File: src/rtl/dual_path_pc_ctrl.sv
// dual_path_pc_ctrl
//   Fetch-side PC controller for the dual-issue, dual-path core. Holds the
//   fetch PC of the taken (t) and not-taken (n) pipes, forks them when decode
//   reports a branch, and re-converges them on branch-control redirects.
//
//   State table
//     SINGLE | both pipes follow the same control path; forks are accepted
//     FORKED | pipes on divergent paths; forks ignored until a redirect
//
// Ports
//   clk           clock
//   rst           asynchronous reset, active-low
//   stall         global fetch stall, holds both PCs
//   fork_req      decode holds a branch (sampled only when stall = 0)
//   fork_bta      branch target of the decode branch
//   correct_en_t  redirect the t pipe to correction_t
//   correct_en_n  redirect the n pipe to correction_n
//   pc_t, pc_n    registered fetch PCs
//   forked        1 while in FORKED
//   fork_cnt      accepted forks, saturating
//   corr_cnt      cycles with any redirect, saturating
//   err           sticky: both redirects in the same cycle
module dual_path_pc_ctrl #(
  parameter int unsigned PC_W     = 10,
  parameter int unsigned RESET_PC = 0,
  parameter int unsigned CNT_W    = 16
) (
  input  logic             clk,
  input  logic             rst,
  input  logic             stall,
  input  logic             fork_req,
  input  logic [PC_W-1:0]  fork_bta,
  input  logic             correct_en_t,
  input  logic [PC_W-1:0]  correction_t,
  input  logic             correct_en_n,
  input  logic [PC_W-1:0]  correction_n,
  output logic [PC_W-1:0]  pc_t,
  output logic [PC_W-1:0]  pc_n,
  output logic             forked,
  output logic [CNT_W-1:0] fork_cnt,
  output logic [CNT_W-1:0] corr_cnt,
  output logic             err
);

  typedef enum logic {
    SINGLE = 1'b0,
    FORKED = 1'b1
  } state_t;

  localparam logic [PC_W-1:0] PC_INC   = PC_W'(2);
  localparam logic [PC_W-1:0] PC_RESET = PC_W'(RESET_PC);

  state_t            state, state_nxt;
  logic [PC_W-1:0]   pc_t_nxt, pc_n_nxt;
  logic              any_corr;
  logic              fork_take;

  always_ff @(posedge clk or negedge rst) begin
    if (!rst) begin
      state    <= SINGLE;
      pc_t     <= PC_RESET;
      pc_n     <= PC_RESET;
      fork_cnt <= '0;
      corr_cnt <= '0;
      err      <= 1'b0;
    end else begin
      state <= state_nxt;
      pc_t  <= pc_t_nxt;
      pc_n  <= pc_n_nxt;
      if (fork_take && (fork_cnt != '1)) fork_cnt <= fork_cnt + 1'b1;
      if (any_corr && (corr_cnt != '1)) corr_cnt <= corr_cnt + 1'b1;
      if (correct_en_t && correct_en_n) err <= 1'b1;
    end
  end

  always_comb begin
    state_nxt = state;
    any_corr  = correct_en_t | correct_en_n;
    // A redirect in the same cycle kills the fork outright.
    fork_take = (state == SINGLE) && fork_req && !stall && !any_corr;

    pc_t_nxt = stall ? pc_t : pc_t + PC_INC;
    pc_n_nxt = stall ? pc_n : pc_n + PC_INC;

    if (correct_en_t)   pc_t_nxt = correction_t;
    else if (fork_take) pc_t_nxt = fork_bta;

    // The n pipe takes the fall-through on a fork, which is its +2 path.
    if (correct_en_n)   pc_n_nxt = correction_n;

    if (any_corr)       state_nxt = SINGLE;
    else if (fork_take) state_nxt = FORKED;
  end

  assign forked = (state == FORKED);

endmodule

File: config.mk
export PLATFORM = asap7
export DESIGN_NAME = dual_path_pc_ctrl
export DESIGN_NICKNAME = d
export VERILOG_FILES = /design/src/rtl/dual_path_pc_ctrl.sv
export SDC_FILE = /design/constraint.sdc
export NUM_CORES = 1
export LEC_CHECK = 0
export ABC_AREA = 1
export BUFFER_PORTS_ARGS = -buffer_cell BUFx2_ASAP7_75t_R
export CORE_ASPECT_RATIO = 1.75
export CORE_MARGIN = 1.2
export CORE_UTILIZATION = 47
export CORNER = BC
export DETAILED_ROUTE_END_ITERATION = 6
export PLACE_DENSITY = 0.79
export SYNTH_ARGS = -nofsm -noshare
export SYNTH_HDL_FRONTEND = slang
export SYNTH_SLANG_ARGS = --single-unit
export TNS_END_PERCENT = 20
File: constraint.sdc
# times in ps, capacitances in fF
create_clock -name clk -period 195 [get_ports clk]
set_input_delay 39 -clock clk [delete_from_list [all_inputs] [get_ports clk]]
set_output_delay 39 -clock clk [all_outputs]
set_load 2 [all_outputs]
==> results of run 1 <==
[Yosys cell counts]
master / number
BUFx4f: 2
AOI22x1: 5
NAND3x1: 7
NOR2x2: 4
OA21x2: 8
XOR2x2: 19
AND4x1: 1
AND3x1: 4
NOR3x1: 1
AND2x2: 17
OR4x1: 1
AOI221x1: 1
NOR2x1: 56
AOI21x1: 17
TIEHIx1: 1
AO21x1: 23
AO22x1: 10
BUFx2: 4
NOR3x2: 1
INVx1: 70
OAI21x1: 28
NAND2x2: 4
OR2x2: 3
AO32x1: 1
BUFx6f: 3
NAND2x1: 46
AO221x1: 1
INVx2: 6
DFFASRHQNx1: 54
[registers in the layout, indices dropped and copies added, names as in the netlist]
signal	count
pc_n	10
corr_cnt	16
pc_t	10
fork_cnt	16
err	1
forked	1
[worst max-delay path, stage by stage (launching register included)]
cell         delay, ps
DFFASRHQNx1         55
NOR2x2              17
NAND2x2             18
NOR3x2              15
AOI21x1             31
BUFx6f              23
NAND2x1              9
OAI21x1              6
[final cells by class]
| type | instances | area [µm²] |
|---|---|---|
| Tie cell | 54 | 2.36 |
| Fill cell | 629 | 42.1 |
| Timing Repair Buffer | 121 | 9.51 |
| Multi-Input combinational cell | 258 | 27.7 |
| Tap cell | 102 | 2.97 |
| Clock inverter | 1 | 0.0729 |
| Clock buffer | 6 | 0.685 |
| Sequential cell | 54 | 20.5 |
| Inverter | 76 | 3.41 |
[cell families (layout without fill, tap and decap cells)]
logic type             count (synthesis)  count (layout)
other                                  1              54
flip-flops                            54              54
XOR/XNOR                              19              19
AND/OR/NAND/NOR                      145             145
AO/OA/AOI/OAI                         94              94
buffers and inverters                 85             204
[per-stage QoR]
stage	util, %	instance area [µm²]	setup WS [ps]	TNS, ps	cells
after floorplan	-	54.8	1.05	0	451
after global placement	60.3	65.9	7.68	0	661
after detailed placement	60.3	65.9	3.52	0	661
after CTS	61.1	66.8	1.79	0	669
after global routing	61.5	67.2	-0.912	-2.39	672
final	61.5	67.2	4.98	0	672
[worst max path at each step]
stage	from	end	slack, ps
after global routing	fork_cnt[0]	fork_cnt[2]	-0.9
after global placement	fork_cnt[0]	fork_cnt[12]	8
after CTS	fork_cnt[0]	fork_cnt[11]	2
after detailed placement	fork_cnt[0]	fork_cnt[12]	4
final	fork_cnt[0]	fork_cnt[3]	5
after floorplan	fork_cnt[1]	fork_cnt[1]	1
[where the power goes]
group          switching (mW)  internal, mW
Combinational           0.339         0.300
Sequential             0.0667         0.439
Clock                   0.133        0.0881
Total                   0.538         0.828
[per-layer routing]
layer / track usage (%) / vias up
M1: - / 1527
M2: 14.8 / 2103
M3: 19.5 / 193
M4: 2.43 / 52
M5: 2.57 / 0
M6: 0 / 0
M7: 0 / -
[timing repair]
item | CTS | global route
resized for setup | 0 | 2
hold endpoints to repair | 9 | 0
endpoints found under the setup margin | 0 | 10
hold buffers | 1 | 0
setup buffers | 0 | 3
==> metrics list, run 1 <==
- The run finished with clean final reports.
- For the worst setup path, the data required time is approximately 230 ps.
* Vias in the first global route: 3,953
- Of the available clock period, the critical path in the final layout requires 97.4%.
- Pin placement for this block handled 90 I/O pins.
- The core region is around 110 µm².
- Entering global routing, the biggest net connects 25 pins.
- In this run the cell area of the synthesized design comes to between 50 and 60 µm².
- Dividing the detail-routed via count by the number of cells gives approximately 5.8.
- Largest family of logic cells by synthesized area: simple AND/OR/NAND/NOR gates
- Synthesized instance count: between 300 and 400
* Max FO, Critical Path: 7
- TritonCTS built the clock tree.
- Clock skew on the completed layout was measured at ~4.8 ps.
- DRC errors left: 0
* Actual transition at the worst max-transition pin: ~67 ps
- Dividing total power by cell area gives a power density of between 20,000 and 25,000 nW/µm².
- The routed design could run at a clock period as short as between 150 and 200 ps.
* Diode insertion count for antenna repair: 0
- The biggest area contributor in the post-synthesis netlist is DFFASRHQNx1.
- Kind of critical path: flop to flop
- Total number of clock tree sinks: 54
- FF-to-FF path depth: 7
- Compared with the post-synthesis result, the final layout area differs by 28.0%.
- Synthesized flop and latch total: 54
- The average instance in the mapped netlist occupies 0.132 µm².
- Setup repair after global routing missed its margin: yes
- Ranked by total cell area, the synthesized netlist is headed by DFFASRHQNx1 39%, NOR2x1 9.3%, NAND2x1 7.7%.
- Data arrival time of the worst path: ~220 ps
- The worst-case IR drop observed on VDD is 0.00550 V.
- Clock insertion delay at the later pin of the skew report: about 46 ps
* Warnings, synthesis: 1
- The cell sitting at the root of the clock tree is a BUFx4.
* Final-report hold violation count: 0
- The final count of pins violating max slew was 0.
* End of the worst hold path: pc_n[0]
* Total power: roughly 1.4 mW
- Dividing the detail-routed wire length by the instance count gives about 1.7 µm.
- Once detail routing completed, the nets flagged for antenna violations numbered 0.
- The worst hold path was traced through 2 stages.
* Max-cap violations: 0
- Setup violations remaining at the end of the flow were counted as 0.
- Buffers added on ports: 89
- Capturing element type of the critical path: flop
- Via Count: 3,875
- After the last flow step, the layout net total stands at between 600 and 700.
- The detailed router finished its first iteration with 33 violations.
- The library cell used most frequently in the layout, excluding fill and tap cells, is BUFx2.
- DIE HEIGHT: between 15 and 20 µm
- Maximum level of the CTS H-tree: 2
* Leakage component of the power: ~35 nW
* Global route total overflow: 0
- Of the total synthesized cell area, the portion taken by AND, OR, NAND and NOR gates is a little over a quarter.
- For this configuration, the core starts out at a cell density of between 40 and 50%.
* M2 layer wirelength in the final routing: around 350 µm
* Area share of the largest cell type after synthesis: about two fifths
* Wire length on M4: 86 µm
- Final estimated routing congestion in global placement: 0.600
- Row Count: between 50 and 60
- Global-route wire length before repair: 1.83 mm
* Slew HR: between 70% and 80%
- The endpoint identified for the worst register-to-register timing path is fork_cnt[3].
- For this run, the detailed router's first-pass iteration total came to 3.
- Of the total synthesized cell area, the portion taken by XOR and XNOR cells is just under 6%.
* Highest-count cells in the layout ignoring fill and taps: 90 x BUFx2, 70 x INVx1, 56 x NOR2x1
- Fmax: approximately 5.3 GHz
- Share of cells above drive strength 1: 33.7%
* Compound-cell area share of the yosys netlist: between 20% and 30%
- WL final: 1.12 mm
- The startpoint identified for the worst hold timing path is correction_n[0].
- Of the synthesized area, sequential elements account for ~39%.
- The HPWL after detailed placement is a little over 900 µm.
* Highest routed metal layer: M5
- Clock Pin Slew Worst Setup and Hold Paths: roughly 24 ps
- Setup slack on the worst reg-to-reg path comes out at roughly 5 ps.
* Post-Route Hold Slack: approximately 4.5 ps
- TritonCTS created 5 clock buffers.
- Fraction of the mapped netlist area in adder cells: 0%
- Number of buffers between clock root and the deepest sink: 2
- The min-delay analysis places its worst path in the category input port to flop.
- Die extent in x: approximately 10 µm
- Startpoint of the most critical register-to-register path: fork_cnt[0]
- STA classifies the critical path startpoint as a flop.
* Total routing resource utilization after global routing: 8.20%
- After synthesis, the netlist uses 29 different library cells.
- The routed design uses between 600 and 700 µm of M3 wire.
- Floorplan die area: around 170 µm²
(Power assumes the default switching activity.)
==> inputs of run 2 (changes only) <==
Settings changed: CTS_BUF_LIST from default to BUFx2_ASAP7_75t_R BUFx4_ASAP7_75t_R BUFx8_ASAP7_75t_R.
Clock period 195 ps to 170 ps, I/O delays scaled along.
==> metrics list, run 2 (synthesis results as in run 1) <==
- Run status: finished with violations
- Violated checks: negative setup slack
- Broken down by cell family, the worst path's largest delay share belongs to simple AND/OR/NAND/NOR gates.
- WL final: 1.17 mm (+4.8%)
- The time the worst path needs with I/O delays and setup was 175 ps (-15.5 ps).
- Leaving out fill and tap cells, the most frequent cell in the layout is BUFx3.
- Placed inst area: 69.8 µm² (+5.8%)
* Core ar.: 109 µm² (unchanged)
- DRC errors left: 0 (unchanged)
* Setup repair after global routing missed its margin: yes
- Diode insertion count for antenna repair: 0 (unchanged)
- Relative to the synthesized area, the layout overhead comes to 40.4%.
- The wire length of the first global-routing pass came to 1.92 mm (+4.9%).
- The combinational cell fraction of total power is 51.7% (+4.9 points).
- The final design utilization came to 67.4% (+5.9 points).
- The clock skew after layout is 2.84 ps (-1.97 ps).
* Sequential power share: 34.0% (-3.1 points)
- The total chip power was 1.69 mW (+24%).
- Per-cell routed wire length: 1.62 µm (-2.3%)
- Share of cells above drive strength 1: 44.6% (+11 points)
* FILL cells: 599 (-4.8%)
- Total number of clock tree sinks: 54 (unchanged)
- Traced cell by cell, the critical path runs through NOR2x2, NAND2x2, NOR2x2, BUFx6f, NAND3x1, XOR2x2, OAI21x1.
- Slew HR: 80.5% (+1.5 points)
- Worst voltage drop across the vdd grid: 0.00734 V (+34%)
* Capturing element type of the critical path: flop
- The maximum number of pins on one net before global-route repair was 30 (+20%).
- The post-placement setup slack came to -2.72 ps (-6.23 ps).
- Fin worst setup slack: -4.55 ps (-9.52 ps)
- The setup path with the least slack is of type flop to flop.
- The count of final hold-check violations was 0 (unchanged).
* Number of buffers between clock root and the deepest sink: 2 (unchanged)
* Starting density of the core: 48.0% (unchanged)
- M2 layer wirelength in the final routing: 356 µm (+0.56%)
* Worst-path cell with the longest stage delay: DFFASRHQNx1
* Nets: 656 (+8.3%)
* Routed length on M3: 665 µm (+6.7%)
* Net Switching: 0.653 mW (+21%)
- Registers with the most flip-flops: corr_cnt (16), fork_cnt (16)
- The DRC marker count from the first detailed-route iteration was 47 (+42%).
- Highest-count cells in the layout ignoring fill and taps: 83 x BUFx3, 70 x BUFx2, 55 x NOR2x1
- Pwr/cell area: 23,000 nW/µm² (+13%)
* Via Count: 4,143 (+6.9%)
- The internal cell power was 1.04 mW (+26%).
- The proportion of total power due to net switching is 38.5% (-0.87 points).
* Highest routed metal layer: M5
* Final estimated routing congestion in global placement: 0.550 (-8.3%)
* Final Cycle Share: 103% (+5.2 points)
* Relative contribution of the clock network to total power: 14.2% (-2.0 points)
- The buffers plus inverters on the worst setup path came to 1 (unchanged).
- The number of top-level pins was 90 (unchanged).
- The die area was 170 µm² (unchanged).
- The routed wire length on M4 is 92 µm (+7.0%).
- Total routing resource utilization after global routing: 8.63% (+0.42 points)
- Drt pass-1 iters: 4 (+1)
- TritonCTS clock tree: built
- Most frequent CP cell: NOR2x2
- Vias in the first global route: 4,246 (+7.4%)
* Half-perimeter wire length after placement: 970 µm (+5.3%)
- Buffers added on ports: 89 (unchanged)
- Row Count: 51 (unchanged)
- The non-filler instance count after layout is 721 (+7.3%).
- The post-route cell area came to 73.7 µm² (+9.6%).
* Actual transition at the worst max-transition pin: 62.5 ps (-4.67 ps)
- Maximum level of the CTS H-tree: 2 (unchanged)
* Max-slew violation total from the final report: 0 (unchanged)
* Fmax: 5.73 GHz (+8.9%)
- Final-layout setup total negative slack: -24.5 ps (-24.5 ps)
- Data arrival time of the worst path: 206 ps (-15 ps)
- Data required time at the worst endpoint: 202 ps (-25 ps)
* Max-cap violations: 0 (unchanged)
- The number of vias per cell came to 5.75 (-0.35%).
- The clock latency on the worst-skew pair came to 44 ps (-2 ps).
- The worst hold slack across all endpoints was 1.63 ps (-2.91 ps).
- The clock-pin transition on the worst setup and hold timing paths is 21 ps (-4 ps).
- Hold/Removal Path Class: input port to flop
- The biggest fanout along the worst timing path came to 5 (-2).
* Die extent in x: 10.4 µm (unchanged)
- DIE HEIGHT: 16.4 µm (unchanged)
* Clock Tree Root: BUFx4
- Startpoint Class: flop
- The number of failing setup endpoints in the final timing report was 10 (+10).
- Leakage component of the power: 43.5 nW (+25%)
- Number of nets still failing antenna checks after routing: 0 (unchanged)
* Global route total overflow: 0 (unchanged)
* Cts bufs inserted: 5 (unchanged)
- Delay of the slowest critical-path stage: 50 ps (-5 ps)
* Post-Place Cells: 701 (+6.1%)
==> run 2: cell types whose count changed in the layout (fill, tap and decap cells not counted), sizes merged <==
cell  before  now
INV       77   76
BUF      127  177
==> run 2: layout make-up <==
class / count / area [µm²] / share of cell area [%]
Tie cell: 54 / 2.36 / 3.21
Inverter: 76 / 3.95 / 5.36
Clock buffer: 6 / 0.685 / 0.930
Tap cell: 102 / 2.97 / 4.04
Multi-Input combinational cell: 258 / 28.2 / 38.3
Sequential cell: 54 / 20.5 / 27.8
Timing Repair Buffer: 171 / 15.0 / 20.3
==> run 2: timing repair <==
action	4_1_cts	5_1_grt
hold endpoints to repair	15	0
endpoints found under the setup margin	30	56
setup buffers	3	6
gates resized for setup	34	49
pin swaps	5	9
hold buffers	5	0
==> run 2: layer usage <==
metal	vias up	GRT usage (%)
M7	-	0
M6	0	0
M5	0	2.91
M4	52	2.06
M3	230	20.7
M2	2235	15.6
M1	1626	-
==> run 2: power by group through the flow <==
stage	registers, mW	logic [mW]	clock network (mW)
3_3_place_gp	0.586	0.781	0
6_report	0.577	0.876	0.242
4_1_cts	0.577	0.816	0.247
5_1_grt	0.583	0.920	0.256
2_1_floorplan	0.609	0.483	0
3_5_place_dp	0.589	0.792	0
==> run 2: path summary, 6_finish.rpt <==
path                                  from  slack (ps)           end  cells past startpoint
setup / recovery               fork_cnt[0]          -5  fork_cnt[11]                      7
hold / removal             correction_n[7]           2       pc_n[7]                      3
setup reg to reg               fork_cnt[0]          -5  fork_cnt[11]                      7
hold reg to reg                        err          47           err                      2
max in group asynchronous              rst         119   corr_cnt[5]                      3
min in group asynchronous              rst           2   fork_cnt[3]                      2
==> run 2: worst min-delay path, stage by stage <==
cell and delay (ps):
BUFx2 11, AOI22x1 8, OAI21x1 6
==> inputs of run 3 (changes only) <==
Settings changed: ABC_AREA 1 to default, PLACE_DENSITY 0.79 to 0.81.
==> metrics list, run 3 <==
- The DRC violations left is 0 (unchanged).
- In this run the critical register-to-register path is captured at corr_cnt[5].
- FF-to-FF path depth: 5 (-2)
* Leading cell types by count after synthesis: 60 x INVx1, 54 x DFFASRHQNx1, 25 x XNOR2x2
- Clock Pin Slew Worst Setup and Hold Paths: 21 ps (about the same)
- The number of failing setup endpoints in the final timing report came to 39 (+29).
* Synth async-reset ratio: 100% (unchanged)
* Total routing resource utilization after global routing: 8.45% (-0.18 points)
- TritonCTS built the clock tree.
- Floorplan die area: 147 µm² (-14%)
* WL final: 1.03 mm (-12%)
- Average cell area after synthesis: 0.145 µm² (+9.6%)
- Setup repair after global routing missed its margin: yes
- Number of top-level design ports: 90 (unchanged)
* Starting density of the core: 48.8% (+0.73 points)
- Mean number of vias per cell: 5.97 (+3.8%)
- The number of port buffers was 89 (unchanged).
* Cell area after technology mapping: 43.8 µm² (-17%)
- Sequence of cells on the critical path: OR4x2, OR4x2, OAI21x1, OR3x4, XNOR2x2
- The overall overflow remaining after global route was 0 (unchanged).
* Shortest period the worst path allows: 198 ps (+23.8 ps)
* Drt pass-1 iters: 4 (unchanged)
- The most numerous cell type found on the critical path is OR4x2.
- Fin worst setup slack: -28.4 ps (-23.8 ps)
* Synthesized instance count: 303 (-24%)
* Area contributors post-synth: DFFASRHQNx1 47%, XNOR2x2 9.2%, INVx1 6.0%
- The number of cell rows came to 46 (-9.8%).
* Diode insertion count for antenna repair: 0 (unchanged)
- The transition time at the pin with the least slew margin is 109 ps (+46.3 ps).
- The worst hold path belongs to the class input port to flop.
* Global-route wire length before repair: 1.64 mm (-14%)
* Warnings, synthesis: 1 (unchanged)
- Worst voltage drop across the vdd grid: 0.00651 V (-11%)
- DIE HEIGHT: 15.2 µm (-7.4%)
- Clock Tree Root: BUFx4
- The ratio of final minimum period to clock period was 117% (+14 points).
* Count of routing violations after the opening detailed-route iteration: 63 (+34%)
- The worst setup path is captured at a flop.
- Final std cells w/o fill: 612 (-15%)
- Startpoint of the most critical register-to-register path: corr_cnt[0]
- The upper clock frequency limit came to 5.04 GHz (-12%).
* Cell type with the largest total area after synthesis: DFFASRHQNx1
- The maximum cell stage delay along the critical path came to 45 ps (-5 ps).
* Sequential share of the synthesized area: 46.7% (+7.7 points)
- The number of register bits inferred by synthesis is 54 (unchanged).
- Number of buffers between clock root and the deepest sink: 2 (unchanged)
* Violated checks: negative setup slack
- INVx1 is the most common cell in the netlist.
- Largest net degree at the start of global routing: 55 (+83%)
- Worst clock skew: 3.39 ps (+0.545 ps)
- The length of routed wiring on M2 was 321 µm (-9.8%).
- STA classifies the critical path startpoint as a flop.
* Destination of the critical timing path: corr_cnt[5]
- The standard cell core area was 89.9 µm² (-18%).
- The count of final hold-check violations came to 0 (unchanged).
* Area share of the largest cell type after synthesis: 46.7% (+7.7 points)
- Data arrival time of the worst path: 231 ps (+25 ps)
* Final-layout setup total negative slack: -679 ps (-654 ps)
- Share of cells above drive strength 1: 50.0% (+5.4 points)
- Post-Place Cells: 589 (-16%)
* Registers with the most flip-flops: corr_cnt (16), fork_cnt (16)
- Per-cell routed wire length: 1.68 µm (+3.8%)
- The number of buffers created by CTS is 5 (unchanged).
- The max-capacitance violation count is 0 (unchanged).
- Slew HR: 66.0% (-14 points)
- The largest individual stage delay along the critical path comes from the cell DFFASRHQNx1.
- Final estimated routing congestion in global placement: 0.563 (+2.3%)
* Max-slew violation total from the final report: 0 (unchanged)
- Routed length on M3: 580 µm (-13%)
* Via Count: 3,652 (-12%)
- The top cell types in the final layout, fill and taps aside, are 82 x BUFx3, 70 x BUFx2, 54 x DFFASRHQNx1, 54 x TIEHIx1, 38 x INVx1.
- The via count of the first global-routing pass was 3,602 (-15%).
* Pwr/cell area: 25,000 nW/µm² (+8.7%)
- Max FO, Critical Path: 7 (+2)
- Distinct cell type count of the synthesized netlist: 27 (-6.9%)
- The depth of the CTS H-tree came to 2 (unchanged).
- The worst-case register-to-register setup slack is -28 ps (-24 ps).
- Die extent in x: 9.70 µm (-6.6%)
- Run status: finished with violations
- The final net count was 555 (-15%).
- Area added between synthesis and finish: 44.2%
- Leaving out fill and tap cells, the most frequent cell in the layout is BUFx3.
- Kind of critical path: flop to flop
* Wire length on M4: 72 µm (-22%)
- Data required time at the worst endpoint: 203 ps (+2 ps)
- Half-perimeter wire length after placement: 815 µm (-16%)
- The clock latency on the worst-skew pair came to 45 ps (about the same).
- Most used flip-flop cell after synthesis: DFFASRHQNx1
- Launching element of the worst setup path: corr_cnt[0]
- The CTS sink count came to 54 (unchanged).
* FILL cells: 466 (-22%)
- The static leakage is 36.3 nW (-17%).
* Number of nets still failing antenna checks after routing: 0 (unchanged)
## run 3: cell count changes after synthesis, moves of 8 or more
cell / before / now
OR4x1: 1 / 11
OAI21x1: 28 / 10
OR5x1: 0 / 8
XOR2x2: 19 / 2
INVx1: 70 / 60
NAND2x1: 46 / 5
AOI21x1: 17 / 0
OR3x1: 0 / 17
AO22x1: 10 / 0
NOR2x1: 56 / 14
XNOR2x2: 0 / 25
## run 3: cell families (layout without fill, tap and decap cells)
logic type | count (synthesis) | in the layout | share of synthesized area (%)
flip-flops | 54 | 54 | 46.7
buffers and inverters | 66 | 230 | 7.32
other | 1 | 54 | 0.0998
AND/OR/NAND/NOR | 96 | 96 | 20.9
AO/OA/AOI/OAI | 54 | 54 | 13.0
XOR/XNOR | 32 | 32 | 11.9
## run 3: per-stage QoR
stage	hold slack (ps)	worst slack (ps)	cell area (µm²)	power, mW	util (%)
final	3.82	-28.4	63.2	1.58	70.3
after global routing	1.82	-31.9	63.2	1.63	70.3
after CTS	2.73	-31.2	62.0	1.53	68.9
after detailed placement	48.0	-34.0	60.0	1.24	66.7
after global placement	47.6	-30.9	60.0	1.23	66.7
after floorplan	17.1	-43.6	46.1	0.970	-
## run 3: where the power goes
part / leakage, nW / switching, mW / internal (mW)
sequential: 6.28 / 0.0582 / 0.509
combinational: 29.4 / 0.328 / 0.424
clock: 0.631 / 0.157 / 0.103
## run 3: repair_timing
item,4_1_cts,5_1_grt
resized for setup,20,41
hold buffers,5,1
pin swaps,36,15
setup buffers,5,4
endpoints found under the hold margin,5,1
endpoints found under the setup margin,50,68
gates cloned,0,0
## run 3: critical path: cells and delay by family (launching register included)
kind,cells,cell delay (ps)
and+or+nand+nor,3,96
AOI/OAI and AO/OA,1,25
DFF,1,45
xor gates and xnor gates,1,20
## run 3: layout make-up
cell class | count | area [µm²] | share of cell area, %
multi-input combinational | 182 | 20.1 | 31.8
clock buffer | 6 | 0.685 | 1.08
tap | 92 | 2.68 | 4.25
sequential | 54 | 20.5 | 32.4
clock inverter | 2 | 0.146 | 0.231
inverter | 60 | 3.00 | 4.75
timing repair buffer | 162 | 13.7 | 21.7
tie | 54 | 2.36 | 3.74
## run 3: worst min path at each step
| stage | from | end | slack [ps] | depth (start not counted) |
|---|---|---|---|---|
| after floorplan | rst | corr_cnt[0] | 17 | 0 |
| after global placement | err | err | 48 | 2 |
| after detailed placement | err | err | 48 | 2 |
| after CTS | fork_bta[0] | pc_t[0] | 3 | 2 |
| after global routing | fork_bta[0] | pc_t[0] | 2 | 2 |
| final | fork_bta[0] | pc_t[0] | 4 | 2 |
## run 3: per-layer routing
metal	vias to the layer above	track usage [%]	share of wire, %
M7	-	0	0
M6	0	0	0
M5	0	3.25	5.4
M4	59	2.18	7.0
M3	217	19.9	56
M2	1998	15.4	31
M1	1378	-	-
